$ cat config.mk
export PLATFORM = ihp-sg13g2
export DESIGN_NAME = ifetch_fill_unit
export DESIGN_NICKNAME = d
export VERILOG_FILES = /design/src/rtl/ifetch_fill_unit.sv
export SDC_FILE = /design/constraint.sdc
export NUM_CORES = 1
export LEC_CHECK = 0
export BUFFER_PORTS_ARGS = -buffer_cell sg13g2_buf_2
export CAP_MARGIN = 20
export CORE_MARGIN = 20
export CORE_UTILIZATION = 50
export DETAILED_ROUTE_END_ITERATION = 16
export PLACE_DENSITY = 0.8
export SLEW_MARGIN = 20
export SYNTH_ARGS = -nofsm -noshare
export SYNTH_HDL_FRONTEND = slang
export SYNTH_SLANG_ARGS = --single-unit
export TNS_END_PERCENT = 1
$ cat constraint.sdc
create_clock -name clk -period 1.34 [get_ports clk]
set_clock_uncertainty 0.15 [all_clocks]
set_input_delay 0.268 -clock clk [delete_from_list [all_inputs] [get_ports clk]]
set_output_delay 0.268 -clock clk [all_outputs]
set_load 0.01 [all_outputs]
$ cat src/rtl/ifetch_fill_unit.sv
// ifetch_fill_unit
// Instruction-cache refill engine sitting directly upstream of Fetch.
// On a Fetch miss it latches the missing line address, reads the four words
// of the line from word-wide instruction memory (one request outstanding at a
// time), assembles the 128-bit line and writes it into Fetch's I-cache with a
// single-cycle WiCache strobe. A Fetch redirect (abort) cancels a fill; if a
// memory read is already in flight its response is drained and dropped.
//
// Ports
//   clk, reset          clock; synchronous active-high reset
//   ICacheMiss(_tag)    level miss indication and 5-bit line address
//   abort               Fetch redirect, cancels a fill in progress
//   memReq/memAddr      word read request, address {tag, wordIdx}
//   memAck              request accepted on memReq & memAck edge
//   memRespValid/Data   in-order read data, one per accepted request
//   WiCache             one-cycle I-cache write strobe
//   WiCacheline         filled line, word k at [32k+31:32k]
//   WiCachetag          zero-extended tag of the filled line
//   fillBusy            high whenever a fill (or drain) is in progress
module ifetch_fill_unit #(
    parameter int ADDR_W = 16
) (
    input  logic              clk,
    input  logic              reset,
    input  logic              ICacheMiss,
    input  logic [4:0]        ICacheMiss_tag,
    input  logic              abort,
    output logic              memReq,
    output logic [ADDR_W-1:0] memAddr,
    input  logic              memAck,
    input  logic              memRespValid,
    input  logic [31:0]       memRespData,
    output logic              WiCache,
    output logic [127:0]      WiCacheline,
    output logic [8:0]        WiCachetag,
    output logic              fillBusy
);

    typedef enum logic [2:0] {
        S_IDLE,
        S_REQ,
        S_RESP,
        S_DONE,
        S_HOLD,
        S_DRAIN
    } state_e;

    state_e            state_q, state_d;
    logic [4:0]        tag_q, tag_d;       // tag of the fill in progress
    logic [1:0]        widx_q, widx_d;     // word currently being fetched
    logic [2:0][31:0]  wbuf_q, wbuf_d;     // words 0..2 collected so far
    // Output line/tag live in their own registers so they keep the last
    // completed fill even while a later fill (or an aborted one) is running.
    logic [127:0]      line_q, line_d;
    logic [4:0]        otag_q, otag_d;

    always_ff @(posedge clk) begin
        if (reset) begin
            state_q <= S_IDLE;
            tag_q   <= '0;
            widx_q  <= '0;
            wbuf_q  <= '0;
            line_q  <= '0;
            otag_q  <= '0;
        end else begin
            state_q <= state_d;
            tag_q   <= tag_d;
            widx_q  <= widx_d;
            wbuf_q  <= wbuf_d;
            line_q  <= line_d;
            otag_q  <= otag_d;
        end
    end

    always_comb begin
        state_d = state_q;
        tag_d   = tag_q;
        widx_d  = widx_q;
        wbuf_d  = wbuf_q;
        line_d  = line_q;
        otag_d  = otag_q;
        unique case (state_q)
            S_IDLE: begin
                if (ICacheMiss) begin
                    tag_d   = ICacheMiss_tag;
                    widx_d  = 2'd0;
                    state_d = S_REQ;
                end
            end
            S_REQ: begin
                // An accepted request must have its response consumed even
                // when Fetch redirects on the same edge.
                if (abort)       state_d = memAck ? S_DRAIN : S_IDLE;
                else if (memAck) state_d = S_RESP;
            end
            S_RESP: begin
                if (memRespValid) begin
                    if (abort) begin
                        state_d = S_IDLE;
                    end else if (widx_q == 2'd3) begin
                        line_d  = {memRespData, wbuf_q[2], wbuf_q[1], wbuf_q[0]};
                        otag_d  = tag_q;
                        state_d = S_DONE;
                    end else begin
                        wbuf_d[widx_q] = memRespData;
                        widx_d         = widx_q + 2'd1;
                        state_d        = S_REQ;
                    end
                end else if (abort) begin
                    state_d = S_DRAIN;
                end
            end
            S_DRAIN: begin
                if (memRespValid) state_d = S_IDLE;
            end
            S_DONE:  state_d = S_HOLD;
            // The cache write lands at the end of DONE; the miss Fetch is
            // still showing here is stale, so skip one cycle before IDLE.
            S_HOLD:  state_d = S_IDLE;
            default: state_d = S_IDLE;
        endcase
    end

    always_comb begin
        memAddr      = '0;
        memAddr[6:0] = {tag_q, widx_q};
    end

    assign memReq      = (state_q == S_REQ);
    assign WiCache     = (state_q == S_DONE);
    assign WiCacheline = line_q;
    assign WiCachetag  = {4'd0, otag_q};
    assign fillBusy    = (state_q != S_IDLE);

endmodule

Word level (Yosys, flattened, before mapping)
Index checks and enable logic that the tools add are counted.
- bits in registers: 239
- bits in latches: 0
- memory bits (writable): 0
- bits in read-only memories: 0
- input port bits: 43
- output and inout port bits: 156
- logic and storage cells: 52
- memories kept: 0
- add/sub/neg operators: 1
- multiply operators: 0
- div/mod/pow operators: 0
- $lt $le $gt $ge: 2
- equal/unequal tests: 12
- shifts and indexed selects: 0
- muxes and demuxes: 18
- bitwise gates (word level): 2
- reductions and logical operators: 9
- operators with widths (operator ; number):
    $bwmux W96 ; 1
    $demux W32 S2 ; 1
    $mux W32 ; 1
    $mux W3 ; 7
    $pmux W3 S5 ; 1
    $mux W2 ; 6
    $reduce_and A4 Y1 ; 3
    $ne A2 B2 Y1 const B ; 5
    $eq A3 B2 Y1 const B ; 2
    $reduce_and A5 Y1 ; 1
    $pmux W2 S2 ; 1
    $eq A3 B1 Y1 const B ; 1
    $eq A3 B3 Y1 const B ; 1
    $logic_not A3 Y1 ; 1
    $lt A2 B3 Y1 const B ; 1
    $ne A3 B2 Y1 const B ; 1
    $ne A3 B3 Y1 const B ; 1
    $reduce_bool A3 Y1 ; 1
    $add A2 B1 Y2 const B ; 1
    $eq A2 B2 Y1 const B ; 1
    $ge A2 B1 Y1 const B ; 1
    $not A1 Y1 ; 2
    $reduce_and A2 Y1 ; 1
    $reduce_bool A2 Y1 ; 1
    $logic_and A1 B1 Y1 ; 1

Depth between registers and ports, before layout
Gate-level depths: netlist of run 1.
- depth after elaboration: 5
- mapped depth: 9
- depth with buffers taken out: 4

Worst setup path before layout of run 1
Ideal clock, no wire load.
- path type: input port to flip-flop
- from: in abort
- to: reg wbuf_q[10] (netlist bit)
- library setup time: 128 ps
- arrival: 1077 ps
- data required time: 1062 ps
- slack: -15 ps
- cell stages on the path: 7
- path buffers: 3
- cells stage by stage: buf_8 nand3b_1 buf_4 nor4_2 buf_8 nand2_2 a21oi_2
- word-level cells in the longest chain between the ends: 2
- ends and longest elaborated chain (what ; RTL line ; text):
    from (decl) ; 27 ; input logic abort,
    $not A1 Y1 (no line) ; -- ;
    $reduce_and A4 Y1 (no line) ; -- ;
    to (signal assigned) ; 69 ; wbuf_q <= wbuf_d;
    to (decl) ; 51 ; logic [2:0][31:0] wbuf_q, wbuf_d;
Every way passes these cells.
A chain may end at the register's enable or synchronous reset.

Final worst setup path of run 1
- from: reg state_q[1]
- to: reg line_q[32] (netlist: WiCacheline[32])
- word-level cells in the longest chain between the ends: 2
- ends and longest elaborated chain (what ; RTL line ; text):
    from (decl) ; 48 ; state_e state_q, state_d;
    from (signal assigned) ; 66 ; state_q <= state_d;
    $eq A3 B2 Y1 ; 82 ; unique case (state_q)
    $reduce_and A4 Y1 (no line) ; -- ;
    to (signal assigned) ; 70 ; line_q <= line_d;
    to (decl) ; 54 ; logic [127:0] line_q, line_d;
Every way passes these cells.

==> run_results.csv, run 1 <==
group,metric,value,unit
outcome,status,"completed",
detailed_routing,drtIter0Drc,468,
power_and_ir_drop,irDropWorstVdd,17.98,mV
run,max-cap-violations,0,
clock_tree,cts-root-buf,"buf_8",
global_routing,grt_pass1_vias,8748,
logic_synthesis,yosys.cell_types.count,30,
detailed_routing,antenna_left,0,
timing,tightest_slew,0.2216,ns
logic_synthesis,avgSynthCellArea,17.58,um^2
setup_path,worstPathRequired,1.35,ns
layout,stdcell_count,1623,
floorplanning,die_x,235.3,um
clock_tree,cts_tree,"done",
global_routing,grt_use_total,0.09819,
timing,slew_viol_final,0,
layout,post-route-util,0.6902,
logic_synthesis,netlist_top_cells_area,"dfrbpq_1 (61%), nand2_1 (15%), a21oi_1 (9.8%), a21oi_2 (2.3%), buf_1 (1.8%)",
setup_path,path_max_fanout,8,
timing,drv_fanout,0,
clock_tree,numCtsBuffers,39,
floorplanning,core,36830,um^2
logic_synthesis,post-synth-top-count-cell,"nand2_1",
detailed_routing,vias,8578,
logic_synthesis,netlist.area_leader.share,0.6139,
setup_path,crit_chain,"nand3b_1 -> buf_4 -> nor4_2 -> buf_4 -> buf_16 -> buf_2 -> nand2_1 -> a21oi_1",
clock_tree,path_clk_slew,0.03,ns
setup_path,start_kind,"flip-flop",
hold_path,holdCritPathClass,"in2reg",
global_routing,grt_first_pass_wirelength,63180,um
timing,slew_headroom,0.9116,
placement,gp_congestion,0.5302,
setup_path,end_kind,"flip-flop",
floorplanning,die_y,235.3,um
clock_tree,cts.sinks,239,
timing,max_freq,0.7496,GHz
power_and_ir_drop,powerDensity,647.8,nW/um^2
detailed_routing,wl_per_cell,25.68,um
floorplanning,rows,50,
placement,numPlacedInstances,1581,
floorplanning,dieArea,55370,um^2
placement,pre_cts_slack,-0.1496,ns
detailed_routing,drtPass1Iterations,4,
layout,nNetsFinal,1665,
global_routing,grt_overflow,0,
placement,port_buffers,185,
setup_path,arrival,1.34,ns
setup_path,worst_path_most_repeated_cell,"buf_4",
layout,antenna_cells,0,
logic_synthesis,synth_seq_area_share,0.6139,
logic_synthesis,ys_warn_count,1,
setup_path,crit_type,"reg2reg",
logic_synthesis,synth-seq-cells,239,
clock_tree,insertion_delay,0.29,ns
clock_tree,cts_max_path_buffers,3,
layout,fill_cells,1756,
timing,setup-violations-final,0,
global_routing,antenna_found_initial,0,
timing,rsz0062_at_grt,"yes",
logic_synthesis,synth_top_area_cell,"dfrbpq_1",
layout,drive_gt1_frac,0.2446,
logic_synthesis,synth_ff_type,"dfrbpq_1",
power_and_ir_drop,leakagePower,873.8,nW
timing,layout_setup_ws,0.005995,ns
floorplanning,nWellTaps,0,
logic_synthesis,synth_commonest_cells,"nand2_1 (398), dfrbpq_1 (239), a21oi_1 (205)",
timing,fin_crit_sh,0.9955,
floorplanning,start_util,0.5178,
logic_synthesis,syn_inst,1085,
logic_synthesis,syn_area,19070,um^2
floorplanning,ios,199,
clock_tree,h-tree-depth,3,
timing,hold_violations,0,
detailed_routing,drc,0,
detailed_routing,vias_per_cell,5.285,
placement,hpwl,32980,um
global_routing,grt_max_degree,9,
timing,hold-worst-slack,0.03315,ns
detailed_routing,finalWirelength,41680,um
clock_tree,cts_hold_buf,0,
timing,min_period,1.334,ns
setup_path,max_stage_delay,0.19,ns
setup_path,cpMaxStageDelayCell,"dfrbpq_1",
layout,syn_to_final_growth,33.29,%
## power breakdown
part | internal (W) | switching, W
clock | 0.00396 | 0.00207
sequential | 0.00976 | 0.0000254
combinational | 0.000233 | 0.000427
total | 0.0139 | 0.00252
## routing by layer
metal,global-route usage,vias up,share of wire,wire (um)
Metal2,0.2652,3855,0.58,24170
Metal3,0.1378,182,0.39,16280
Metal5,0,-,0,0
Metal1,-,4541,-,-
Metal4,0.004433,0,0.029,1227
## cell usage in the layout (no fill, tap or decap), drive strengths merged
cell,synthesis,layout
tiehi,1,239
nor4,6,6
a21o,1,1
nor2,6,6
nand2,428,428
a221oi,2,2
nand3b,1,1
buf,96,383
or3,1,1
dfrbpq,239,239
a21oi,235,235
or2,3,3
nand2b,35,35
tielo,1,13
mux2,6,6
o21ai,2,2
xor2,1,1
and2,7,7
inv,7,8
or4,3,3
nor3,2,2
a22oi,1,1
nand3,1,1
## state kept, by name, summed over array words and instances (netlist names)
| name | cells |
|---|---|
| WiCacheline | 128 |
| otag_q | 5 |
| state_q | 3 |
| tag_q | 5 |
| wbuf_q | 96 |
| widx_q | 2 |
## per-stage QoR
| stage | total power [W] | TNS, ns | cell area (um^2) |
|---|---|---|---|
| after global routing | 0.01685 | -3.550 | 25420 |
| after global placement | 0.01046 | -14.74 | 23660 |
| after detailed placement | 0.01048 | -18.52 | 23660 |
| final | 0.01647 | 0 | 25420 |
| after floorplan | 0.01024 | -0.4302 | 20890 |
| after CTS | 0.01650 | -0.008414 | 25340 |
## worst max-delay path, delay by kind of cell, from the launching register on
| kind | cells | cell delay [ns] |
|---|---|---|
| AOI/OAI and AO/OA | 1 | 0.08 |
| buffers and inverters | 4 | 0.49 |
| DFF | 1 | 0.19 |
| and+or+nand+nor | 3 | 0.30 |
## path summary, 6_finish.rpt
kind                                startpoint              end  slack (ns)  cells after the start
worst max-delay path                state_q[1]  WiCacheline[32]       0.006                      8
worst min-delay path            memRespData[7]        wbuf_q[7]        0.03                      3
worst max register to register      state_q[1]  WiCacheline[32]       0.006                      8
worst min register to register      wbuf_q[85]  WiCacheline[85]        0.14                      2
## final cells by class
cell class	count	area (um^2)	share of cell area
clock buffer	41	1664	0.06545
clock inverter	1	5.443	0.0002141
inverter	7	39.92	0.001570
multi-input combinational	741	6389	0.2513
sequential	239	11710	0.4606
tie	252	1829	0.07194
timing repair buffer	342	3787	0.1490
## cell families after synthesis
logic type                after synthesis  synth area share
xor gates and xnor gates                1         0.0007610
buffers and inverters                 103           0.05204
DFF                                   239            0.6139
other                                   2         0.0007610
and+or+nand+nor                       493            0.2028
AOI/OAI and AO/OA                     241            0.1240
muxes                                   6          0.005708
## timing repair
action	in CTS	in global routing
pin swaps	1	4
resized for setup	6	15
setup buffers	0	0
hold endpoints to repair	0	0
setup endpoints to repair	31	149
No activity file was read; power rests on OpenSTA's default activity.
==> run 2: changes to the inputs <==
--- a/config.mk
+++ b/config.mk
@@ -5,12 +5,13 @@
 export SDC_FILE = /design/constraint.sdc
 export NUM_CORES = 1
 export LEC_CHECK = 0
+export ABC_AREA = 1
 export BUFFER_PORTS_ARGS = -buffer_cell sg13g2_buf_2
 export CAP_MARGIN = 20
 export CORE_MARGIN = 20
-export CORE_UTILIZATION = 50
+export CORE_UTILIZATION = 45
 export DETAILED_ROUTE_END_ITERATION = 16
-export PLACE_DENSITY = 0.8
+export PLACE_DENSITY = 0.73
 export SLEW_MARGIN = 20
 export SYNTH_ARGS = -nofsm -noshare
 export SYNTH_HDL_FRONTEND = slang
==> run 2 against run 1 <==
Total power is 4.9% higher. Worst setup slack improved by 0.023 ns. Combinational power increased by 74%. Register-to-register slack improved by 0.03 ns. Sequential share of layout area fell by 0.42 points. Via count down 1.9%. Critical endpoint is now fillBusy. Highest routed layer unchanged.
==> run_results.csv, run 2 <==
group,metric,value,unit
power_and_ir_drop,total_power,0.01727,W
placement,hpwl,32900,um
logic_synthesis,netlist_top_cells_area,"dfrbpq_1 (61%), nor2_1 (18%), nor3_1 (10%), buf_8 (2.0%), buf_1 (1.5%)",
setup_path,worstPathRequired,0.92,ns
setup_path,crit_type,"reg2out",
timing,drv_fanout,0,
power_and_ir_drop,power.switching,0.002862,W
floorplanning,rows,53,
run,max-cap-violations,0,
logic_synthesis,syn_inst,1109,
hold_path,holdCritPathClass,"in2reg",
power_and_ir_drop,irDropWorstVdd,7.728,mV
timing,tightest_slew,0.1965,ns
layout,fin_area,25660,um^2
floorplanning,dieArea,60390,um^2
detailed_routing,finalWirelength,41800,um
logic_synthesis,netlist.area_leader.share,0.6146,
timing,min_period,1.311,ns
layout,drive_gt1_frac,0.2526,
setup_path,crit_chain,"nor2_2 -> buf_1 -> nand2_2 -> buf_2",
placement,gp_congestion,0.5831,
floorplanning,die_x,245.7,um
layout,antenna_cells,0,
clock_tree,insertion_delay,0.29,ns
timing,setup-violations-final,0,
logic_synthesis,syn_area,19050,um^2
global_routing,grt_max_degree,9,
floorplanning,ios,199,
floorplanning,start_util,0.4628,
placement,port_buffers,185,
global_routing,grt_first_pass_wirelength,63620,um
clock_tree,cts.sinks,239,
layout,mostFrequentLayoutCells,"nor2_1 (457), tiehi (239), dfrbpq_1 (237)",
logic_synthesis,ys_warn_count,1,
floorplanning,nWellTaps,0,
setup_path,arrival,0.89,ns
detailed_routing,antenna_left,0,
layout,nNetsFinal,1697,
placement,place_area,23250,um^2
logic_synthesis,synth_seq_area_share,0.6146,
timing,max_freq,0.7628,GHz
logic_synthesis,synth_commonest_cells,"nor2_1 (468), dfrbpq_1 (239), nor3_1 (218)",
setup_path,cpMaxStageDelayCell,"dfrbpq_2",
clock_tree,cts_max_path_buffers,3,
timing,rsz0062_at_grt,"yes",
floorplanning,die_y,245.7,um
power_and_ir_drop,clkPwrFrac,0.349,
logic_synthesis,avgSynthCellArea,17.18,um^2
clock_tree,cts-root-buf,"buf_8",
layout,largest_reg_flops,128,
setup_path,end_kind,"output port",
clock_tree,h-tree-depth,3,
logic_synthesis,yosys.cell_types.count,24,
power_and_ir_drop,leakagePower,1132,nW
power_and_ir_drop,powerDensity,672.8,nW/um^2
setup_path,rr_startpoint,"state_q[0]",
floorplanning,core,41160,um^2
clock_tree,numCtsBuffers,39,
detailed_routing,wl_per_cell,25.25,um
setup_path,r2r_slack,0.04,ns
outcome,status,"completed",
setup_path,max_stage_delay,0.18,ns
global_routing,grt_pass1_vias,8863,
logic_synthesis,synth_ff_type,"dfrbpq_1",
setup_path,path_max_fanout,7,
detailed_routing,drtPass1Iterations,4,
setup_path,crit_start,"state_q[0]",
detailed_routing,vias,8411,
setup_path,start_kind,"flip-flop",
clock_tree,cts_hold_buf,0,
clock_tree,path_clk_slew,0.02,ns
clock_tree,cts_tree,"done",
timing,fin_crit_sh,0.9783,
power_and_ir_drop,switching_share,0.1657,
logic_synthesis,post-synth-top-count-cell,"nor2_1",
logic_synthesis,synth-seq-cells,239,
timing,slew_headroom,0.9216,
detailed_routing,vias_per_cell,5.082,
timing,slew_viol_final,0,
global_routing,grt_use_total,0.09033,
detailed_routing,drtIter0Drc,369,
logic_synthesis,synth_top_area_cell,"dfrbpq_1",
detailed_routing,drc,0,
power_and_ir_drop,p_comb_frac,0.067,
hold_path,worstHoldStart,"ICacheMiss_tag[1]",
timing,hold_violations,0,
layout,mostFrequentLayoutCell,"nor2_1",
power_and_ir_drop,p_int,0.01440,W
layout,syn_to_final_growth,34.73,%
global_routing,grt_overflow,0,
global_routing,antenna_found_initial,0,
power_and_ir_drop,seq_power_share,0.584,
-- run 2: cell count changes after synthesis, moves of 29 or more --
cell,delta
nor2_1,+462
nand2_1,-378
nor3_1,+217
a21oi_1,-199
nand2b_1,-34
a21oi_2,-30
nand2_2,-29
-- run 2: critical path: cells and delay by family, from the launching register on --
kind	cells	cell delay, ns
AND/OR/NAND/NOR	2	0.16
buffers and inverters	2	0.26
flip-flops	1	0.18
-- run 2: path summary, 6_finish.rpt --
kind / to / depth (start not counted)
min reg2reg: tag_q[3] / 2
max: fillBusy / 4
min: tag_q[1] / 3
max reg2reg: wbuf_q[39] / 10
-- run 2: timing repair --
| item | in CTS | in global routing |
|---|---|---|
| endpoints found under the setup margin | 35 | 170 |
| setup buffers | 0 | 3 |
| resized for setup | 10 | 113 |
| pin swaps | 0 | 5 |
-- run 2: layer usage --
metal   track usage  wire length [um]
Metal5            0                 0
Metal3       0.1357             17020
Metal2       0.2365             24240
Metal4            0               535
-- run 2: cell type report --
cell class,instances,area [um^2]
Timing Repair Buffer,345,3792
Multi-Input combinational cell,755,6506
Clock buffer,41,1664
Tie cell,252,1829
Fill cell,2119,15490
Sequential cell,239,11710
Inverter,22,156.0
Clock inverter,1,5.443
-- run 2: kinds of logic after synthesis --
family                 synth area share
AO/OA/AOI/OAI                  0.005715
buffers and inverters           0.06515
flip-flops                       0.6146
other                         0.0007620
AND/OR/NAND/NOR                  0.3137
-- run 2: power by group through the flow --
stage               Sequential, W  Combinational (W)  Clock [W]
CTS                        0.0101            0.00107    0.00607
detailed placement         0.0102            0.00105          0
global route               0.0101            0.00129    0.00633
floorplan                  0.0102           0.000620          0
global placement           0.0101            0.00103          0
finish                     0.0101            0.00115    0.00603
-- run 2: metrics by stage --
stage / setup WS [ns] / hold slack (ns) / util / instances / setup TNS [ns]
2_1_floorplan: 0.09861 / 0.1358 / - / 1359 / 0
3_3_place_gp: -0.05638 / 0.1363 / 0.5648 / 1610 / -4.143
3_5_place_dp: -0.1218 / 0.1416 / 0.5648 / 1610 / -8.624
4_1_cts: -0.03651 / 0.007426 / 0.6064 / 1652 / -0.05195
5_1_grt: -0.05422 / 0.009535 / 0.6236 / 1655 / -1.850
6_report: 0.02908 / 0.03011 / 0.6236 / 1655 / 0
==> run 3: changes to the inputs <==
--- a/config.mk
+++ b/config.mk
@@ -10,8 +10,9 @@
 export CAP_MARGIN = 20
 export CORE_MARGIN = 20
 export CORE_UTILIZATION = 45
+export CTS_CLUSTER_DIAMETER = 200
 export DETAILED_ROUTE_END_ITERATION = 16
-export PLACE_DENSITY = 0.73
+export PLACE_DENSITY = 0.7
 export SLEW_MARGIN = 20
 export SYNTH_ARGS = -nofsm -noshare
 export SYNTH_HDL_FRONTEND = slang
==> constraint.sdc (replaced) <==
create_clock -name clk -period 1.6 [get_ports clk]
set_clock_uncertainty 0.15 [all_clocks]
set_input_delay 0.32 -clock clk [delete_from_list [all_inputs] [get_ports clk]]
set_output_delay 0.32 -clock clk [all_outputs]
set_load 0.01 [all_outputs]
==> run 3 against run 2 <==
Final cell count decreased by 1.6%. Core utilization decreased by 3.3 points. Sequential cell count unchanged. Clock power decreased by 16%. Register-to-register slack improved by 0.14 ns. First-iteration DRC count decreased by 6.0%. Largest cell class unchanged.
==> run_results.csv, run 3 (same netlist as run 2, synthesis figures left out) <==
group,metric,value,unit
outcome,status,"completed",
layout,mostFrequentLayoutCells,"nor2_1 (468), dfrbpq_1 (239), tiehi (239)",
global_routing,grt_overflow,0,
clock_tree,numCtsBuffers,39,
setup_path,crit_chain,"nor2_2 -> buf_1 -> nand2_1 -> buf_2",
layout,antenna_cells,0,
timing,tightest_slew,0.2589,ns
setup_path,crit_type,"reg2out",
detailed_routing,wl_per_cell,24.38,um
detailed_routing,drtPass1Iterations,4,
timing,slew_headroom,0.8967,
timing,fin_tns_setup,0,ns
floorplanning,dieArea,60390,um^2
timing,min_period,1.454,ns
power_and_ir_drop,switching_share,0.1638,
clock_tree,cts_hold_buf,0,
placement,numPlacedInstances,1586,
detailed_routing,finalWirelength,39690,um
floorplanning,rows,53,
timing,max_freq,0.6876,GHz
layout,fill_cells,2198,
detailed_routing,antenna_left,0,
placement,hpwl,31700,um
timing,slew_viol_final,0,
setup_path,max_stage_delay,0.21,ns
layout,fin_area,24300,um^2
placement,port_buffers,185,
floorplanning,nWellTaps,0,
floorplanning,start_util,0.4628,
power_and_ir_drop,leakagePower,1187,nW
power_and_ir_drop,seq_power_share,0.591,
clock_tree,cts.sinks,239,
global_routing,grtUsagemetal2,0.2252,
power_and_ir_drop,p_int,0.01196,W
floorplanning,die_y,245.7,um
global_routing,grt_first_pass_wirelength,60600,um
power_and_ir_drop,clkPwrFrac,0.352,
detailed_routing,vias_per_cell,5.054,
timing,drv_fanout,0,
power_and_ir_drop,p_comb_frac,0.057,
hold_path,holdCritPathClass,"in2reg",
setup_path,end_kind,"output port",
layout,regArea,11710,um^2
timing,setup-violations-final,0,
run,max-cap-violations,0,
setup_path,r2r_slack,0.18,ns
setup_path,arrival,0.98,ns
layout,stdcell_count,1628,
global_routing,grt_max_degree,9,
clock_tree,cts_tree,"done",
setup_path,rr_worst_depth,9,
global_routing,antenna_found_initial,0,
setup_path,r2r_end,"wbuf_q[93]",
clock_tree,ctsResizeCount,0,
hold_path,hold_depth,3,
global_routing,grt_pass1_vias,8537,
detailed_routing,vias,8228,
detailed_routing,drc,0,
layout,mostFrequentLayoutCell,"nor2_1",
floorplanning,die_x,245.7,um
clock_tree,cts_max_path_buffers,3,
global_routing,top_usage_layer,"Metal2",
layout,largest_reg_flops,128,
power_and_ir_drop,irDropWorstVdd,7.353,mV
clock_tree,insertion_delay,0.29,ns
timing,hold-worst-slack,0.08258,ns
detailed_routing,drtIter0Drc,347,
timing,fin_crit_sh,0.9090,
hold_path,worstHoldStart,"ICacheMiss_tag[3]",
setup_path,cpMaxStageDelayCell,"dfrbpq_1",
clock_tree,cts-root-buf,"buf_8",
timing,rsz0062_at_grt,"no",
placement,place_area,22630,um^2
setup_path,start_kind,"flip-flop",
global_routing,metal3_usage,0.1287,
power_and_ir_drop,powerDensity,588.7,nW/um^2
setup_path,worstPathRequired,1.13,ns
layout,syn_to_final_growth,27.57,%
clock_tree,path_clk_slew,0.02,ns
clock_tree,post_cts.repair.setup_buffers,0,
setup_path,critPathBufInv,2,
layout,nNetsFinal,1670,
global_routing,grt_use_total,0.08636,
hold_path,worstHoldEndpoint,"tag_q[3]",
timing,hold_violations,0,
setup_path,rr_startpoint,"state_q[2]",
setup_path,path_max_fanout,7,
layout,multiInputGateArea,6085,um^2
floorplanning,core,41160,um^2
global_routing,grtUsagemetal4,0.002229,
clock_tree,h-tree-depth,3,
floorplanning,ios,199,
layout,drive_gt1_frac,0.1738,
power_and_ir_drop,power.switching,0.002343,W
setup_path,path_delay_family,"buffers and inverters",
placement,gp_congestion,0.5624,
-- run 3: per-stage QoR --
step	utilization	setup WS [ns]	power, W
after floorplan	-	0.3586	0.009021
after global placement	0.5499	0.1029	0.009302
after detailed placement	0.5499	0.08840	0.009322
after CTS	0.5905	0.1248	0.01436
after global routing	0.5905	0.06344	0.01470
final	0.5905	0.1456	0.01431
-- run 3: how the worst max path moves through the flow --
stage	startpoint	endpoint	depth (start not counted)
global placement	memRespValid	WiCacheline[39]	9
global route	state_q[2]	fillBusy	4
floorplan	state_q[2]	WiCacheline[109]	9
finish	state_q[2]	fillBusy	4
CTS	state_q[2]	fillBusy	4
detailed placement	memRespValid	wbuf_q[93]	9
-- run 3: tightest hold or removal path, cell delays in order --
cell and delay, ns:
buf_2 0.06, o21ai_1 0.08, a21oi_1 0.03
-- run 3: per-layer routing --
layer / up-vias / wire length, um
Metal5: - / 0
Metal1: 4542 / -
Metal4: 0 / 856
Metal2: 3570 / 22440
Metal3: 116 / 16400
-- run 3: cell type report --
| class | instances | area share |
|---|---|---|
| inverters | 22 | 0.005674 |
| repair buffers | 318 | 0.1182 |
| clock buffers | 41 | 0.06846 |
| tie cells | 252 | 0.07526 |
| clock inverters | 1 | 0.0002240 |
| multi-input cells | 755 | 0.2504 |
| flip-flops and latches | 239 | 0.4818 |
-- run 3: power by group through the flow --
stage               Sequential (W)  Combinational [W]  Clock (W)
floorplan                  0.00850           0.000519          0
finish                     0.00846           0.000812    0.00504
global route               0.00847           0.000922    0.00531
global placement           0.00852           0.000782          0
detailed placement         0.00852           0.000800          0
CTS                        0.00846           0.000803    0.00510
